[config.mk]
export PLATFORM = asap7
export DESIGN_NAME = hack_cpu_control
export DESIGN_NICKNAME = d
export VERILOG_FILES = /design/src/rtl/hack_cpu_control.sv
export SDC_FILE = /design/constraint.sdc
export NUM_CORES = 1
export LEC_CHECK = 0
export ABC_CLOCK_PERIOD_IN_PS = 280
export BUFFER_PORTS_ARGS = -buffer_cell BUFx2_ASAP7_75t_R
export CAP_MARGIN = 15
export CORE_MARGIN = 1
export CORE_UTILIZATION = 33
export CORNER = TC
export CTS_CLUSTER_SIZE = 25
export DETAILED_ROUTE_END_ITERATION = 6
export GPL_TIMING_DRIVEN = 0
export PLACE_DENSITY = 0.55
export SETUP_SLACK_MARGIN = 15.0
export SYNTH_ARGS = -nofsm -noshare
export SYNTH_HDL_FRONTEND = slang
export SYNTH_SLANG_ARGS = --single-unit
[constraint.sdc]
# times in ps, capacitances in fF
create_clock -name clk -period 280 [get_ports clk]
set_input_delay 42 -clock clk [delete_from_list [all_inputs] [get_ports clk]]
set_output_delay 42 -clock clk [all_outputs]
set_load 1 [all_outputs]
[src/rtl/hack_cpu_control.sv]
// hack_cpu_control
// Control and sequencing unit for the command side of a 16-bit Hack ALU.
// Fetches one instruction per handshake, then spends exactly one EXEC
// cycle driving the external ALU and committing A, D, PC and memory writes.
//
// Ports:
//   clk, reset            clock and synchronous active-high reset
//   instr, instr_valid    instruction word for address pc and its valid flag
//   instr_ready           high in FETCH when an instruction can be taken
//   inM                   data-memory read value at addressM (used in EXEC)
//   alu_x, alu_y          ALU operands (D, and A or inM)
//   zx,nx,zy,ny,f,no      ALU control bits, non-zero only in EXEC of a C-instr
//   alu_out, zr, ng       ALU result and its flags
//   outM, writeM          data-memory write value and strobe
//   addressM              data-memory address (A[14:0], pre-update)
//   pc                    instruction fetch address
module hack_cpu_control #(
   parameter logic [14:0] RST_PC = 15'h0000
) (
   input  logic        clk,
   input  logic        reset,
   input  logic [15:0] instr,
   input  logic        instr_valid,
   output logic        instr_ready,
   input  logic [15:0] inM,
   output logic [15:0] alu_x,
   output logic [15:0] alu_y,
   output logic        zx,
   output logic        nx,
   output logic        zy,
   output logic        ny,
   output logic        f,
   output logic        no,
   input  logic [15:0] alu_out,
   input  logic        zr,
   input  logic        ng,
   output logic [15:0] outM,
   output logic        writeM,
   output logic [14:0] addressM,
   output logic [14:0] pc
);

   typedef enum logic {FETCH, EXEC} state_t;

   state_t      state, state_nxt;
   logic [15:0] ir;
   logic [15:0] a_reg;
   logic [15:0] d_reg;
   logic [14:0] pc_reg;

   logic        is_c;
   logic        exec_act;
   logic        jump;

   assign is_c = ir[15];

   // State register
   always_ff @(posedge clk) begin
      if (reset) state <= FETCH;
      else       state <= state_nxt;
   end

   // Next state and control outputs
   always_comb begin
      state_nxt   = state;
      instr_ready = 1'b0;
      exec_act    = 1'b0;
      {zx, nx, zy, ny, f, no} = 6'b0;
      case (state)
         FETCH: begin
            instr_ready = ~reset;
            if (instr_valid) state_nxt = EXEC;
         end
         EXEC: begin
            state_nxt = FETCH;
            // reset during EXEC cancels every side effect of the instruction
            exec_act  = ~reset;
            if (exec_act && is_c) {zx, nx, zy, ny, f, no} = ir[11:6];
         end
         default: state_nxt = FETCH;
      endcase
   end

   // Datapath outputs; the a-bit only selects inM for C-instructions
   assign alu_x    = d_reg;
   assign alu_y    = (is_c && ir[12]) ? inM : a_reg;
   assign addressM = a_reg[14:0];
   assign pc       = pc_reg;
   assign writeM   = exec_act && is_c && ir[3];
   assign outM     = writeM ? alu_out : 16'h0000;

   assign jump = is_c && ((ir[2] && ng) || (ir[1] && zr) || (ir[0] && !ng && !zr));

   // Architectural registers; jump target and memory address both see old A
   always_ff @(posedge clk) begin
      if (reset) begin
         ir     <= 16'h0000;
         a_reg  <= 16'h0000;
         d_reg  <= 16'h0000;
         pc_reg <= RST_PC;
      end else begin
         if (state == FETCH && instr_valid) ir <= instr;
         if (state == EXEC) begin
            if (!is_c) begin
               a_reg <= ir;
            end else begin
               if (ir[5]) a_reg <= alu_out;
               if (ir[4]) d_reg <= alu_out;
            end
            pc_reg <= jump ? a_reg[14:0] : pc_reg + 15'd1;
         end
      end
   end

endmodule
[asap7_excerpts/config.mk]
# From asap7/config.mk (excerpt)
# The design's config.mk overrides what is set with ?=.
export DONT_USE_CELLS          = *x1p*_ASAP7* *xp*_ASAP7*
export DONT_USE_CELLS          += SDF* ICG*
export IO_PLACER_H             ?= M4
export IO_PLACER_V             ?= M5
export MIN_ROUTING_LAYER       ?= M2
export MIN_CLK_ROUTING_LAYER   ?= M4
export MAX_ROUTING_LAYER       ?= M7
[asap7_excerpts/tech.lef]
# From asap7/lef/asap7_tech_1x_201209.lef (excerpt)
LAYER M1
  TYPE ROUTING ;
  DIRECTION VERTICAL ;
  PITCH 0.036 ;
  WIDTH 0.018 ;
END M1
LAYER M2
  TYPE ROUTING ;
  DIRECTION HORIZONTAL ;
  WIDTH 0.018 ;
  PITCH 0.045 0.036 ;
END M2
LAYER M3
  TYPE ROUTING ;
  DIRECTION VERTICAL ;
  PITCH 0.036 ;
  WIDTH 0.018 ;
END M3
LAYER M4
  TYPE ROUTING ;
  DIRECTION HORIZONTAL ;
  PITCH 0.048 ;
  WIDTH 0.024 ;
END M4
LAYER M5
  TYPE ROUTING ;
  DIRECTION VERTICAL ;
  PITCH 0.048 ;
  WIDTH 0.024 ;
END M5
LAYER M6
  TYPE ROUTING ;
  DIRECTION HORIZONTAL ;
  PITCH 0.064 ;
  WIDTH 0.032 ;
END M6
LAYER M7
  TYPE ROUTING ;
  DIRECTION VERTICAL ;
  PITCH 0.064 ;
  WIDTH 0.032 ;
  TYPE ROUTING ;
  DIRECTION VERTICAL ;
END M7
# From asap7/lef/asap7sc7p5t_28_R_1x_220121a.lef (excerpt)
SITE asap7sc7p5t
  CLASS CORE ;
  SIZE 0.054 BY 0.270 ;
END asap7sc7p5t
[asap7_excerpts/setRC.tcl]
# From asap7/setRC.tcl (excerpt)
# kohm/um and fF/um, for estimates until the routed wires are extracted.
set_layer_rc -layer M2 -resistance 4.62311E-02 -capacitance 1.84542E-01
set_layer_rc -layer M3 -resistance 3.63251E-02 -capacitance 1.53955E-01
set_layer_rc -layer M4 -resistance 2.03083E-02 -capacitance 1.89434E-01
set_layer_rc -layer M5 -resistance 1.93005E-02 -capacitance 1.71593E-01
set_layer_rc -layer M6 -resistance 1.18619E-02 -capacitance 1.76146E-01
set_layer_rc -layer M7 -resistance 1.25311E-02 -capacitance 1.47030E-01
set_wire_rc -signal -resistance 3.23151E-02 -capacitance 1.73323E-01
set_wire_rc -clock -resistance 5.13971E-02 -capacitance 1.44549E-01
[asap7_excerpts/cells.lib]
/* An excerpt, not the whole library; the values are those that the flow read. Cells: for some kinds
   of gate, the type with the most instances after synthesis (run 1). It also covers part of the
   worst setup path after layout (run 1). Some of that path's arcs have their delay table, with only
   the index points near the path's slews and loads. Where several tables fit an arc's edges, the
   slowest sets its delay; tables that set no delay on this path are left out. The other tables are
   samples, cut to their first index points. Units and nominal conditions, the same in each file,
   are given once. Other cells, attributes and tables are omitted. */
/* asap7/lib/NLDM/asap7sc7p5t_AO_RVT_TT_nldm_211120.lib.gz */
library (asap7sc7p5t_AO_RVT_TT_nldm_211120) {
  delay_model : table_lookup;
  capacitive_load_unit (1,ff);
  leakage_power_unit : "1pW";
  time_unit : "1ps";
  voltage_unit : "1V";
  nom_temperature : 25;
  nom_voltage : 0.7;
  operating_conditions (PVT_0P7V_25C) {
    process : 1;
    temperature : 25;
    voltage : 0.7;
  }
  lu_table_template (delay_template_7x7_x1) {
    variable_1 : input_net_transition;
    variable_2 : total_output_net_capacitance;
  }
  cell (AO21x1_ASAP7_75t_R) {
    area : 0.08748;
    pin (Y) {
      direction : output;
      function : "(A1 * A2) + (B)";
      max_capacitance : 46.08;
      timing () {
        related_pin : "B";
        timing_sense : positive_unate;
        timing_type : combinational;
        when : "(!A1 * A2)";
        cell_fall (delay_template_7x7_x1) {
          index_1 ("5, 10, 20");
          index_2 ("0.72, 1.44");
          values ( \
            "20.81, 23.8612", \
            "22.0584, 25.1099", \
            "24.6174, 27.6486" \
          );
        }
      }
    }
    pin (A1) {
      direction : input;
      capacitance : 0.556025;
    }
    pin (A2) {
      direction : input;
      capacitance : 0.57002;
    }
    pin (B) {
      direction : input;
      capacitance : 0.570737;
    }
  }
}
/* asap7/lib/NLDM/asap7sc7p5t_INVBUF_RVT_TT_nldm_220122.lib.gz */
library (asap7sc7p5t_INVBUF_RVT_TT_nldm_211120) {
  lu_table_template (delay_template_7x7_x1) {
    variable_1 : input_net_transition;
    variable_2 : total_output_net_capacitance;
  }
  cell (BUFx3_ASAP7_75t_R) {
    area : 0.08748;
    pin (Y) {
      direction : output;
      function : "A";
      max_capacitance : 92.16;
      timing () {
        related_pin : "A";
        timing_sense : positive_unate;
        timing_type : combinational;
        cell_fall (delay_template_7x7_x1) {
          index_1 ("10, 20");
          index_2 ("1.44, 2.88");
          values ( \
            "18.3329, 20.5664", \
            "22.0225, 24.2364" \
          );
        }
      }
    }
    pin (A) {
      direction : input;
      capacitance : 0.62959;
    }
  }
  cell (BUFx6f_ASAP7_75t_R) {
    area : 0.1458;
    pin (Y) {
      direction : output;
      function : "A";
      max_capacitance : 184.32;
      timing () {
        related_pin : "A";
        timing_sense : positive_unate;
        timing_type : combinational;
        cell_rise (delay_template_7x7_x1) {
          index_1 ("40, 80");
          index_2 ("11.52, 23.04");
          values ( \
            "31.4782, 39.4574", \
            "38.4662, 46.4557" \
          );
        }
        cell_fall (delay_template_7x7_x1) {
          index_1 ("5, 10, 20, 40");
          index_2 ("2.88, 5.76");
          values ( \
            "15.8558, 18.1043", \
            "17.6858, 19.9362", \
            "21.2604, 23.4789", \
            "27.2737, 29.6023" \
          );
        }
      }
    }
    pin (A) {
      direction : input;
      capacitance : 1.20287;
    }
  }
  cell (INVx1_ASAP7_75t_R) {
    area : 0.04374;
    leakage_power () {
      value : 51.1588;
    }
    pin (Y) {
      direction : output;
      function : "!A";
      max_capacitance : 46.08;
    }
    pin (A) {
      direction : input;
      capacitance : 0.619928;
    }
  }
}
/* asap7/lib/NLDM/asap7sc7p5t_OA_RVT_TT_nldm_211120.lib.gz */
library (asap7sc7p5t_OA_RVT_TT_nldm_211120) {
  cell (OA211x2_ASAP7_75t_R) {
    area : 0.11664;
    leakage_power () {
      value : 158.446;
    }
    pin (Y) {
      direction : output;
      function : "(A1 * B * C) + (A2 * B * C)";
      max_capacitance : 92.16;
    }
    pin (A1) {
      direction : input;
      capacitance : 0.488092;
    }
    pin (A2) {
      direction : input;
      capacitance : 0.516908;
    }
    pin (B) {
      direction : input;
      capacitance : 0.393812;
    }
    pin (C) {
      direction : input;
      capacitance : 0.404454;
    }
  }
}
/* asap7/lib/NLDM/asap7sc7p5t_SEQ_RVT_TT_nldm_220123.lib */
library (asap7sc7p5t_SEQ_RVT_TT_nldm_220123) {
  lu_table_template (delay_template_7x7) {
    variable_1 : input_net_transition;
    variable_2 : total_output_net_capacitance;
  }
  power_lut_template (passive_power_template_7x1) {
    variable_1 : input_transition_time;
  }
  cell (DFFHQNx1_ASAP7_75t_R) {
    area : 0.2916;
    leakage_power () {
      value : 229.737;
    }
    pin (QN) {
      direction : output;
      function : "IQN";
      max_capacitance : 46.08;
      timing () {
        related_pin : "CLK";
        timing_sense : non_unate;
        timing_type : rising_edge;
        cell_fall (delay_template_7x7) {
          index_1 ("10, 20, 40");
          index_2 ("0.72, 1.44");
          values ( \
            "47.1353, 52.3665", \
            "50.4067, 55.6394", \
            "56.0443, 61.2689" \
          );
        }
      }
    }
    pin (CLK) {
      direction : input;
      capacitance : 0.474736;
      internal_power () {
        when : "(!D * !QN)";
        fall_power (passive_power_template_7x1) {
          index_1 ("5, 10");
          values ( \
            "0.573837, 0.570405" \
          );
        }
      }
    }
    pin (D) {
      direction : input;
      capacitance : 0.558822;
    }
    ff (IQN,IQNN) {
      clocked_on : "CLK";
      next_state : "!D";
    }
  }
}
/* asap7/lib/NLDM/asap7sc7p5t_SIMPLE_RVT_TT_nldm_211120.lib.gz */
library (asap7sc7p5t_SIMPLE_RVT_TT_nldm_211120) {
  lu_table_template (delay_template_7x7_x1) {
    variable_1 : input_net_transition;
    variable_2 : total_output_net_capacitance;
  }
  cell (NAND2x1_ASAP7_75t_R) {
    area : 0.08748;
    leakage_power () {
      value : 91.2355;
    }
    pin (Y) {
      direction : output;
      function : "(!A) + (!B)";
      max_capacitance : 46.08;
    }
    pin (A) {
      direction : input;
      capacitance : 0.990183;
    }
    pin (B) {
      direction : input;
      capacitance : 0.990331;
    }
  }
  cell (NOR2x2_ASAP7_75t_R) {
    area : 0.1458;
    pin (Y) {
      direction : output;
      function : "(!A * !B)";
      max_capacitance : 92.16;
      timing () {
        related_pin : "B";
        timing_sense : negative_unate;
        timing_type : combinational;
        cell_rise (delay_template_7x7_x1) {
          index_1 ("5, 10");
          index_2 ("2.88, 5.76, 11.52, 23.04");
          values ( \
            "11.2507, 17.0118, 28.2723, 50.7796", \
            "12.8734, 18.6496, 29.9308, 52.5435" \
          );
        }
      }
    }
    pin (A) {
      direction : input;
      capacitance : 1.93079;
    }
    pin (B) {
      direction : input;
      capacitance : 2.05083;
    }
  }
}
Cells and area after synthesis (run 1), for the excerpt's cell types
Instances and area: DFFHQNx1 (count 64, area of all instances 18.662 µm²); INVx1 (count 54, area of all instances 2.362 µm²); NAND2x1 (count 53, area of all instances 4.636 µm²); OA211x2 (count 51, area of all instances 5.949 µm²); AO21x1 (count 50, area of all instances 4.374 µm²); BUFx3 (count 3, area of all instances 0.262 µm²); other types (21) (count 164, area of all instances 15.192 µm²); all cells (count 439, area of all instances 51.438 µm²).

Cell delays on the worst setup path of the routed design (run 1)
Loads are pin plus wire capacitance. Wire resistance can move a delay away from a plain table lookup.

Path kind: reg-to-output. Launch clock arrival: 63.0 ps.

Arc by arc: DFFHQNx1 (timing arc CLK to QN, transitions rise to fall, input wire delay 0.0 ps, input transition 23.0 ps, fanout 1, load capacitance 1.23 fF, cell delay 54.9 ps); BUFx6f (timing arc A to Y, transitions fall to fall, input wire delay 0.1 ps, input transition 23.0 ps, fanout 5, load capacitance 4.38 fF, cell delay 23.1 ps); BUFx6f (timing arc A to Y, transitions fall to fall, input wire delay 0.6 ps, input transition 10.5 ps, fanout 2, load capacitance 3.46 fF, cell delay 18.2 ps); NOR2x2 (timing arc B to Y, transitions fall to rise, input wire delay 0.2 ps, input transition 8.7 ps, fanout 7, load capacitance 7.75 fF, cell delay 21.7 ps); BUFx6f (timing arc A to Y, transitions rise to rise, input wire delay 0.8 ps, input transition 41.5 ps, fanout 5, load capacitance 12.43 fF, cell delay 30.9 ps); NOR2x2 (timing arc B to Y, transitions rise to fall, input wire delay 4.1 ps, input transition 27.5 ps, fanout 1, load capacitance 1.17 fF, cell delay 12.4 ps); AO21x1 (timing arc B to Y, transitions fall to fall, input wire delay 0.2 ps, input transition 17.2 ps, fanout 1, load capacitance 0.75 fF, cell delay 24.0 ps); BUFx3 (timing arc A to Y, transitions fall to fall, input wire delay 0.1 ps, input transition 10.1 ps, fanout 1, load capacitance 1.28 fF, cell delay 18.1 ps).

Arrival time: 272.4 ps. Required time: 238.0 ps. Setup slack: -34.4 ps.

==> results.md, run 1 <==
* Status: finished with violations
* Failing checks: negative setup slack
* Slew headroom at 0.802
* Slowest-stage cell, CP: DFFHQNx1
* Post-route DRC at 0
* Synth warnings at 1
* Largest net degree at the start of global routing at 12
* Max VDD drop at 2.87 mV
* DP Wirelength at 1160 µm
* Yosys reg bits at 64
* Worst Hold End: a_reg[12]$_SDFFE_PP0P_
* Row cnt at 45
* Hold Startpoint: reset
* TritonCTS clock tree: done
* Grt M3 use at 0.164
* M2 Use GR at 0.201
* Crit share post-route at 1.12
* Bufs and invs on worst path at 4
* Crit Path Class: reg2out
* RSZ-0062 raised after global routing: true
* Overflow left after global routing at 0
* Final WL at 1530 µm
* Final Hold Vio Count at 0
* Core area at 151 µm²
* Clk slew on worst S/H paths at 23 ps
* CP cell instances: BUFx6f > BUFx6f > NOR2x2 > BUFx6f > NOR2x2 > AO21x1 > BUFx3
* Register area share after synthesis at 0.363
* Die Y at 14.5 µm
* Post-Syn Area at 51.4 µm²
* Gr busiest metal: M2
* Yosys cell types at 27
* Final WS setup at -34.4 ps
* Dpl ws at -22.8 ps
* Maxcap violations at 0
* DR WL/cell at 2.11 µm
* CP Capture Type: output pin
* GPL Wtd Cong at 0.564
* Worst Reg-to-Reg Cells at 9
* Yosys top cell area share at 0.363
* Die width at 14.5 µm
* Antenna Nets Post-Route at 0
* Max Buffers Root-to-Sink at 2
* Worst path top cell family by delay: buffers and inverters
* Net count after synthesis at 492
* Die area at 210 µm²
* Cts-stage hold buffer count at 0
* Fin nets at 682
* Root Driver: BUFx4
* Mean Syn Cell Area at 0.117 µm²
* Min Tclk post-route at 314 ps
* Slew Limit Fails at 0
* R2r startpoint: ir[15]$_SDFFE_PP0P_
* Crit path from: ir[15]$_SDFFE_PP0P_
* Initial DRC count at 96
* Clock Skews at 3.44 ps
* CP most frequent cell: BUFx6f
* Critical Path Source Type: flip-flop
* Area delta synth->final at 45.7%
* WP data arrival at 272 ps
* Hold_ws at 7.87 ps
* CTS Buf Count at 9
* GR Util M4 at 0.0279
* Drt pass-1 iters at 3
* Cell accounting for the most synthesized area: DFFHQNx1
* Share of cells above drive strength 1 at 0.565
* Worst Hold Path Cells at 2
* Worst slew pin tran at 63.3 ps
* Starting Density at 0.341
* Data required, critical path at 238 ps
* H-tree depth at 3
* Via count at 4712
* I/O Pins at 139
* Cell leakage power at 0.0843 µW
* PD cells at 9980 mW/mm²
* Setup slack, reg-to-reg at 8 ps
* Vias per cell at 6.51
* # setup viols final at 39
* Global-route wire length before repair at 2280 µm
* CTS sink count at 64
* HP Class: in2reg
* Worst skew pair latency at 63 ps
* Syn Inst Count at 439
* Max FO, Critical Path at 7
* Slowest cell delay on critical path at 55 ps
* ANT cells at 0
* Dominant cells by area after synthesis: DFFHQNx1 36%, OA211x2 12%, NAND2x1 9.0%
* Critical R2R Capture: a_reg[7]$_SDFFE_PP0P_
* Highest Clock Rate at 3180 MHz
* Vias in the first global route at 4416
* Global Route Usage Sum at 0.0886
* I/O Buffers at 137
power breakdown:
| group | switching [µW] | internal, µW |
|---|---|---|
| sequential | 13.4 | 285 |
| combinational | 66.4 | 79.0 |
| clock | 106 | 198 |
| total | 186 | 562 |
synth_stat cells (all sizes together):
| cell | number |
|---|---|
| DFFHQN | 64 |
| INV | 54 |
| NAND2 | 53 |
| OA211 | 51 |
| AO21 | 50 |
| BUF | 47 |
| NOR2 | 30 |
| AND2 | 20 |
| OR2 | 15 |
| OR3 | 9 |
| AO32 | 8 |
| OR4 | 8 |
| AND3 | 7 |
| OA21 | 4 |
| OAI21 | 4 |
| AO221 | 3 |
| AOI21 | 3 |
| AOI211 | 2 |
| AOI221 | 2 |
| AND5 | 1 |
| NAND3 | 1 |
| NOR3 | 1 |
| OAI22 | 1 |
| OR5 | 1 |
worst max-delay path by stage:
stage                               end  depth (start not counted)
finish                        alu_y[10]                          7
global route                   outM[10]                          7
CTS                             outM[9]                          7
detailed placement              outM[9]                          7
global placement               outM[10]                          7
floorplan           pc[11]$_SDFFE_PP0P_                          5
cell type report:
class	instances	area, µm²
fill	855	76.0
multi-input combinational	274	28.7
inverter	54	2.45
sequential	64	18.7
timing repair buffer	179	15.3
clock buffer	16	2.78
buffer	47	4.39
tap	90	2.62
cell usage in the layout (no fill, tap or decap), drive strengths merged:
master	netlist	layout
NAND3	1	1
OR2	15	15
AO221	3	3
DFFHQN	64	64
AOI221	2	2
OA211	51	51
AOI211	2	2
AO32	8	8
BUF	47	242
NOR3	1	1
OR4	8	8
NAND2	53	53
OA21	4	4
AND3	7	7
NOR2	30	30
AND5	1	1
OR5	1	1
AOI21	3	3
OR3	9	9
AND2	20	20
OAI21	4	4
INV	54	54
AO21	50	50
OAI22	1	1
repair_timing:
action,4_1_cts,5_1_grt
cloned,3,2
endpoints found under the setup margin,55,74
resized for setup,86,48
pin swaps,10,12
setup buffers,32,7
through the flow:
stage               instances  TNS, ps  total power, µW   util  cell area (µm²)
floorplan                 439        0              386      -             51.5
global placement          666     -194              429  0.425             64.1
detailed placement        666     -229              429  0.425             64.1
CTS                       717    -1072              743  0.480             72.4
global route              724    -1544              767  0.497             74.9
finish                    724    -1122              748  0.497             74.9
logic make-up (layout without fill, tap and decap cells):
group | Yosys count | in the layout | synth area share
compound gates | 128 | 128 | 0.269
simple gates | 146 | 146 | 0.255
buf+inv | 101 | 296 | 0.113
flops | 64 | 64 | 0.363
per-layer routing:
metal | share of wire | wire [µm] | vias up
M2 | 0.40 | 609 | 2492
M6 | 0 | 0 | 0
M4 | 0.089 | 137 | 84
M3 | 0.46 | 705 | 289
M5 | 0.051 | 78 | 0
M7 | 0 | 0 | -
M1 | - | - | 1847
(Power assumes the default switching activity.)
==> run 2: changes to the inputs <==
- CORE_MARGIN: 1 -> 2
==> run 2 against run 1 <==
Compared with the run above:
- the flow still finishes with violations (negative setup slack)
- sequential share of layout area is 1.7 points higher
- sequential power hardly changed
- combinational power is 8% lower
- clock skew is 0.42 ps higher
- critical endpoint is now outM[9]
- fmax is 1.2% higher
- non-clock buffer count is 18 lower
- cell count down 2.6%
- sequential cell count is the same
- first-iteration DRC count increased by 2.1%
- die area increased by 30%
==> results.md, run 2 (synthesized netlist as in run 1, its figures left out) <==
* Worst skew pair latency at 63 ps (about the same)
* Via count at 4637 (-1.6%)
* Commonest non-fill, non-tap cell in the layout: BUFx2
* Drt pass-1 iters at 4 (+1)
* Final Cell Area at 70.1 µm² (-6.5%)
* I/O Buffers at 137 (unchanged)
* GPL Wtd Cong at 0.564 (unchanged)
* WP data arrival at 268 ps (-4 ps)
* Largest net degree at the start of global routing at 11 (-1)
* Max VDD drop at 2.52 mV (-12%)
* Crit share post-route at 1.11 (-0.0138)
* Share of cells above drive strength 1 at 0.520 (-0.0443)
* Slew Limit Fails at 0 (unchanged)
* M4 WL at 177 µm (+29%)
* Area delta synth->final at 36.2%
* Global Route Usage Sum at 0.0725 (-0.0161)
* Row cnt at 45 (unchanged)
* Hold_ws at 8.71 ps (+0.840 ps)
* Core area at 151 µm² (unchanged)
* Vias per cell at 6.58 (+1.1%)
* Max FO, Critical Path at 6 (-1)
* M3 routed WL at 750 µm (+6.4%)
* CP cell instances: BUFx6f > OR3x1 > BUFx6f > NOR2x2 > BUFx6f > AND2x2 > BUFx3
* DR WL/cell at 2.33 µm (+10%)
* HP Class: in2reg
* CP Capture Type: output pin
* Vias in the first global route at 4304 (-2.5%)
* Failing checks: negative setup slack
* Maxcap violations at 0 (unchanged)
* I/O Pins at 139 (unchanged)
* Register area at 18.7 µm² (unchanged)
* Worst path top cell family by delay: buffers and inverters
* # setup viols final at 39 (unchanged)
* Status: finished with violations
* DP Wirelength at 1300 µm (+13%)
* Dpl ws at -21.2 ps (+1.53 ps)
* CTS Buf Count at 9 (unchanged)
* Antenna Nets Post-Route at 0 (unchanged)
* Crit path from: ir[15]$_SDFFE_PP0P_
* Min Tclk post-route at 310 ps (-3.88 ps)
* Overflow left after global routing at 0 (unchanged)
* Die area at 272 µm² (+30%)
* Final Hold Vio Count at 0 (unchanged)
* Bufs and invs on worst path at 4 (unchanged)
* Fin nets at 664 (-2.6%)
* Cell leakage power at 0.0749 µW (-11%)
* Initial DRC count at 98 (+2.1%)
* Sum Neg Setup Slack at -937 ps (+185 ps)
* M2 WL at 612 µm (+0.49%)
* Root Driver: BUFx4
* PD cells at 8900 mW/mm² (-11%)
* Global-route wire length before repair at 2400 µm (+5.0%)
* Post-route DRC at 0 (unchanged)
* Hold Startpoint: instr[5]
* RSZ-0062 raised after global routing: true
* Slowest-stage cell, CP: DFFHQNx1
* Max Buffers Root-to-Sink at 2 (unchanged)
* CP most frequent cell: BUFx6f
* ANT cells at 0 (unchanged)
* Highest Clock Rate at 3220 MHz (+1.2%)
* Die Y at 16.5 µm (+14%)
* TritonCTS clock tree: done
* Slew headroom at 0.811 (+0.00896)
* Slowest cell delay on critical path at 55 ps (about the same)
* # fillers at 875 (+2.3%)
* Critical Path Source Type: flip-flop
* Die width at 16.5 µm (+14%)
* Worst slew pin tran at 60.4 ps (-2.87 ps)
* Final WL at 1640 µm (+7.2%)
* Clock Skews at 3.86 ps (+0.419 ps)
* H-tree depth at 3 (unchanged)
* R2r startpoint: pc[1]$_SDFFE_PP0P_
* Data required, critical path at 238 ps (about the same)
* Starting Density at 0.341 (unchanged)
* Placed Instance Area at 64.1 µm² (unchanged)
* Most frequent cells in the layout: 149 x BUFx2, 64 x DFFHQNx1, 52 x INVx1, 52 x NAND2x1, 51 x OA211x2
* CTS sink count at 64 (unchanged)
* Cts-stage hold buffer count at 0 (unchanged)
* Multi-input gate area in the final layout at 27.4 µm² (-4.5%)
* Final WS setup at -30.5 ps (+3.88 ps)
* Crit Path Class: reg2out
* Clk slew on worst S/H paths at 22 ps (about the same)
-- run 2: cell types whose count changed in the layout (fill, tap and decap cells not counted), sizes merged --
cell | previous run | this run
INV | 54 | 56
BUF | 242 | 221
-- run 2: final timing paths --
path | cells after the start | slack, ps | to
max | 7 | -30 | outM[9]
min | 2 | 9 | ir[5]$_SDFFE_PP0P_
max reg2reg | 5 | 14 | pc[11]$_SDFFE_PP0P_
min reg2reg | 1 | 68 | a_reg[12]$_SDFFE_PP0P_
-- run 2: cell type report --
| type | count | area share |
|---|---|---|
| clock buffers | 13 | 0.0210 |
| plain buffers | 47 | 0.0629 |
| inverters | 54 | 0.0341 |
| clock inverters | 2 | 0.00208 |
| flip-flops and latches | 64 | 0.266 |
| repair buffers | 161 | 0.185 |
| well taps | 90 | 0.0375 |
| multi-input cells | 274 | 0.391 |
-- run 2: stage by stage --
stage	std cells	util	power (µW)
floorplan	439	-	386
global placement	666	0.425	430
detailed placement	666	0.425	430
CTS	703	0.459	626
global route	705	0.464	644
finish	705	0.464	623
-- run 2: power breakdown --
group / switching (µW) / internal, µW
registers: 11.7 / 285
clock network: 96.3 / 97.1
logic: 63.2 / 69.8
-- run 2: repair_timing --
item,in CTS,in global routing
gates resized for setup,54,18
setup buffers,21,2
pin swaps,7,5
cloned,1,0
setup endpoints to repair,58,72
-- run 2: layer usage --
layer | vias up | part of all wire | global-route usage
M7 | - | 0 | 0
M6 | 0 | 0 | 0
M5 | 0 | 0.061 | 0.0330
M4 | 90 | 0.11 | 0.0327
M3 | 305 | 0.46 | 0.137
M2 | 2432 | 0.37 | 0.152
M1 | 1810 | - | -
==> run 3: changes to the inputs <==
- RECOVER_POWER: not set -> 100
- SLEW_MARGIN: not set -> 20
==> run 3 against run 2 <==
Compared with the run above:
- the flow still finishes with violations (negative setup slack)
- register-to-register slack worse by 12 ps
- clock skew is 0.21 ps higher
- sequential cell count stayed put
- via count is 0.99% lower
- die area stayed put
- clock power hardly changed
- setup slack hardly changed
- largest cell class unchanged
==> results.md, run 3 (synthesized netlist as in run 1, its figures left out) <==
* Clock Skews at 4.07 ps (+0.207 ps)
* RSZ-0062 raised after global routing: true
* Die width at 16.5 µm (unchanged)
* I/O Buffers at 137 (unchanged)
* Sw Pwr at 172 µW (+0.21%)
* HP Class: in2reg
* CTS Buf Count at 9 (unchanged)
* Die area at 272 µm² (unchanged)
* Vias per cell at 6.51 (-0.99%)
* Crit Path Class: reg2out
* Failing checks: negative setup slack
* Via count at 4591 (-0.99%)
* Maxcap violations at 0 (unchanged)
* Post-route DRC at 0 (unchanged)
* Power Total at 621 µW (-0.39%)
* Dpl ws at -21.2 ps (unchanged)
* Commonest non-fill, non-tap cell in the layout: BUFx2
* Reg power frac at 0.478 (+0.002)
* Slowest-stage cell, CP: DFFHQNx1
* Overflow left after global routing at 0 (unchanged)
* Util after Layout at 0.460 (-0.00415)
* Global Route Usage Sum at 0.0725 (unchanged)
* Row cnt at 45 (unchanged)
* Bufs and invs on worst path at 4 (unchanged)
* Internal Power at 449 µW (-0.61%)
* Root Driver: BUFx4
* Share of cells above drive strength 1 at 0.517 (-0.00325)
* Worst slew pin tran at 60.8 ps (+0.372 ps)
* DR WL/cell at 2.33 µm (about the same)
* PD cells at 8950 mW/mm² (+0.51%)
* CP Capture Type: output pin
* GPL Wtd Cong at 0.564 (unchanged)
* Fin nets at 664 (unchanged)
* Slowest cell delay on critical path at 55 ps (about the same)
* Clk slew on worst S/H paths at 22 ps (about the same)
* Final WL at 1640 µm (about the same)
* CTS sink count at 64 (unchanged)
* Status: finished with violations
* Data required, critical path at 238 ps (about the same)
* # fillers at 885 (+1.1%)
* Highest Clock Rate at 3220 MHz (about the same)
* Critical Path Source Type: flip-flop
* TritonCTS clock tree: done
* Antenna Nets Post-Route at 0 (unchanged)
* Combinational fraction of design power at 0.209 (-0.004)
* Vias in the first global route at 4304 (unchanged)
* ANT cells at 0 (unchanged)
* Worst skew pair latency at 63 ps (about the same)
* Largest net degree at the start of global routing at 11 (unchanged)
* Max FO, Critical Path at 6 (unchanged)
* Die Y at 16.5 µm (unchanged)
* Net Sw Frac at 0.276 (+0.00166)
* WP data arrival at 268 ps (about the same)
* Max Buffers Root-to-Sink at 2 (unchanged)
* Max VDD drop at 2.53 mV (+0.52%)
* Drt pass-1 iters at 4 (unchanged)
* Cell leakage power at 0.0731 µW (-2.4%)
* Final WS setup at -30.4 ps (+0.0390 ps)
* # setup viols final at 39 (unchanged)
* Final Hold Vio Count at 0 (unchanged)
* Global-route wire length before repair at 2400 µm (unchanged)
* CP most frequent cell: BUFx6f
* DP Wirelength at 1300 µm (unchanged)
* Min Tclk post-route at 310 ps (-0.0390 ps)
* I/O Pins at 139 (unchanged)
* Slew Limit Fails at 0 (unchanged)
* CP cell instances: BUFx6f > OR3x1 > BUFx6f > NOR2x2 > BUFx6f > AND2x2 > BUFx3
* Area delta synth->final at 35.0%
* Most frequent cells in the layout: 163 x BUFx2, 64 x DFFHQNx1, 53 x INVx1
* Clk pwr share at 0.313 (+0.003)
* H-tree depth at 3 (unchanged)
* Worst path top cell family by delay: buffers and inverters
* Slew headroom at 0.810 (-0.00116)
* Crit share post-route at 1.11 (about the same)
* Core area at 151 µm² (unchanged)
* Hold_ws at 8.54 ps (-0.177 ps)
* Initial DRC count at 123 (+26%)
* Starting Density at 0.341 (unchanged)
-- run 3: changes by cell type in the layout (fill, tap and decap cells not counted), moves of 2 or more --
cell / change
BUFx2: +14
BUFx3: -9
BUFx4f: -2
BUFx6f: -3
-- run 3: through the flow --
| step | std cells | instance area, µm² | setup TNS (ps) |
|---|---|---|---|
| 4_1_cts | 703 | 69.2 | -996 |
| 3_5_place_dp | 666 | 64.1 | -219 |
| 3_3_place_gp | 666 | 64.1 | -191 |
| 2_1_floorplan | 439 | 51.5 | 0 |
| 6_report | 705 | 69.4 | -930 |
| 5_1_grt | 705 | 69.4 | -1473 |
-- run 3: worst register-to-register path, delay by kind of cell (launching register included) --
kind            cells  stage delay (ps)
simple gates        3               73
compound gates      2               59
buf+inv             2               72
flops               1               61
-- run 3: layer usage --
layer	global-route usage	vias up	wire [µm]
M1	-	1810	-
M4	0.0327	90	178
M3	0.137	276	747
M6	0	0	0
M7	0	-	0
M5	0.0330	0	100
M2	0.152	2415	613
-- run 3: path summary, 6_finish.rpt --
path                       endpoint  cells after the start  slack [ps]                   start
max                         outM[9]                      7         -30     ir[15]$_SDFFE_PP0P_
min              ir[5]$_SDFFE_PP0P_                      2           9                instr[5]
max reg2reg      pc[9]$_SDFFE_PP0P_                      7           2      ir[0]$_SDFFE_PP0P_
min reg2reg  a_reg[12]$_SDFFE_PP0P_                      1          68  a_reg[12]$_SDFFE_PP0P_
-- run 3: power groups by stage --
stage,sequential [µW],clock [µW],combinational [µW]
floorplan,307,0,79.7
global placement,309,0,121
detailed placement,309,0,122
CTS,297,197,132
global route,298,206,137
finish,297,194,130
-- run 3: what timing repair did --
item                       CTS  global route
pin swaps                    7             5
gates resized for setup     54            18
cloned                       1             0
hold endpoints to repair     0             0
hold buffers                 0             0
setup buffers               21             2
setup endpoints to repair   58            72
-- run 3: layout make-up --
cell class                 instances  area (µm²)  area share
multi-input combinational        274        27.4       0.395
sequential                        64        18.7       0.269
timing repair buffer             161        12.8       0.184
buffer                            47        3.95      0.0569
tap                               90        2.62      0.0378
inverter                          54        2.38      0.0342
clock buffer                      13        1.47      0.0212
clock inverter                     2       0.146     0.00210
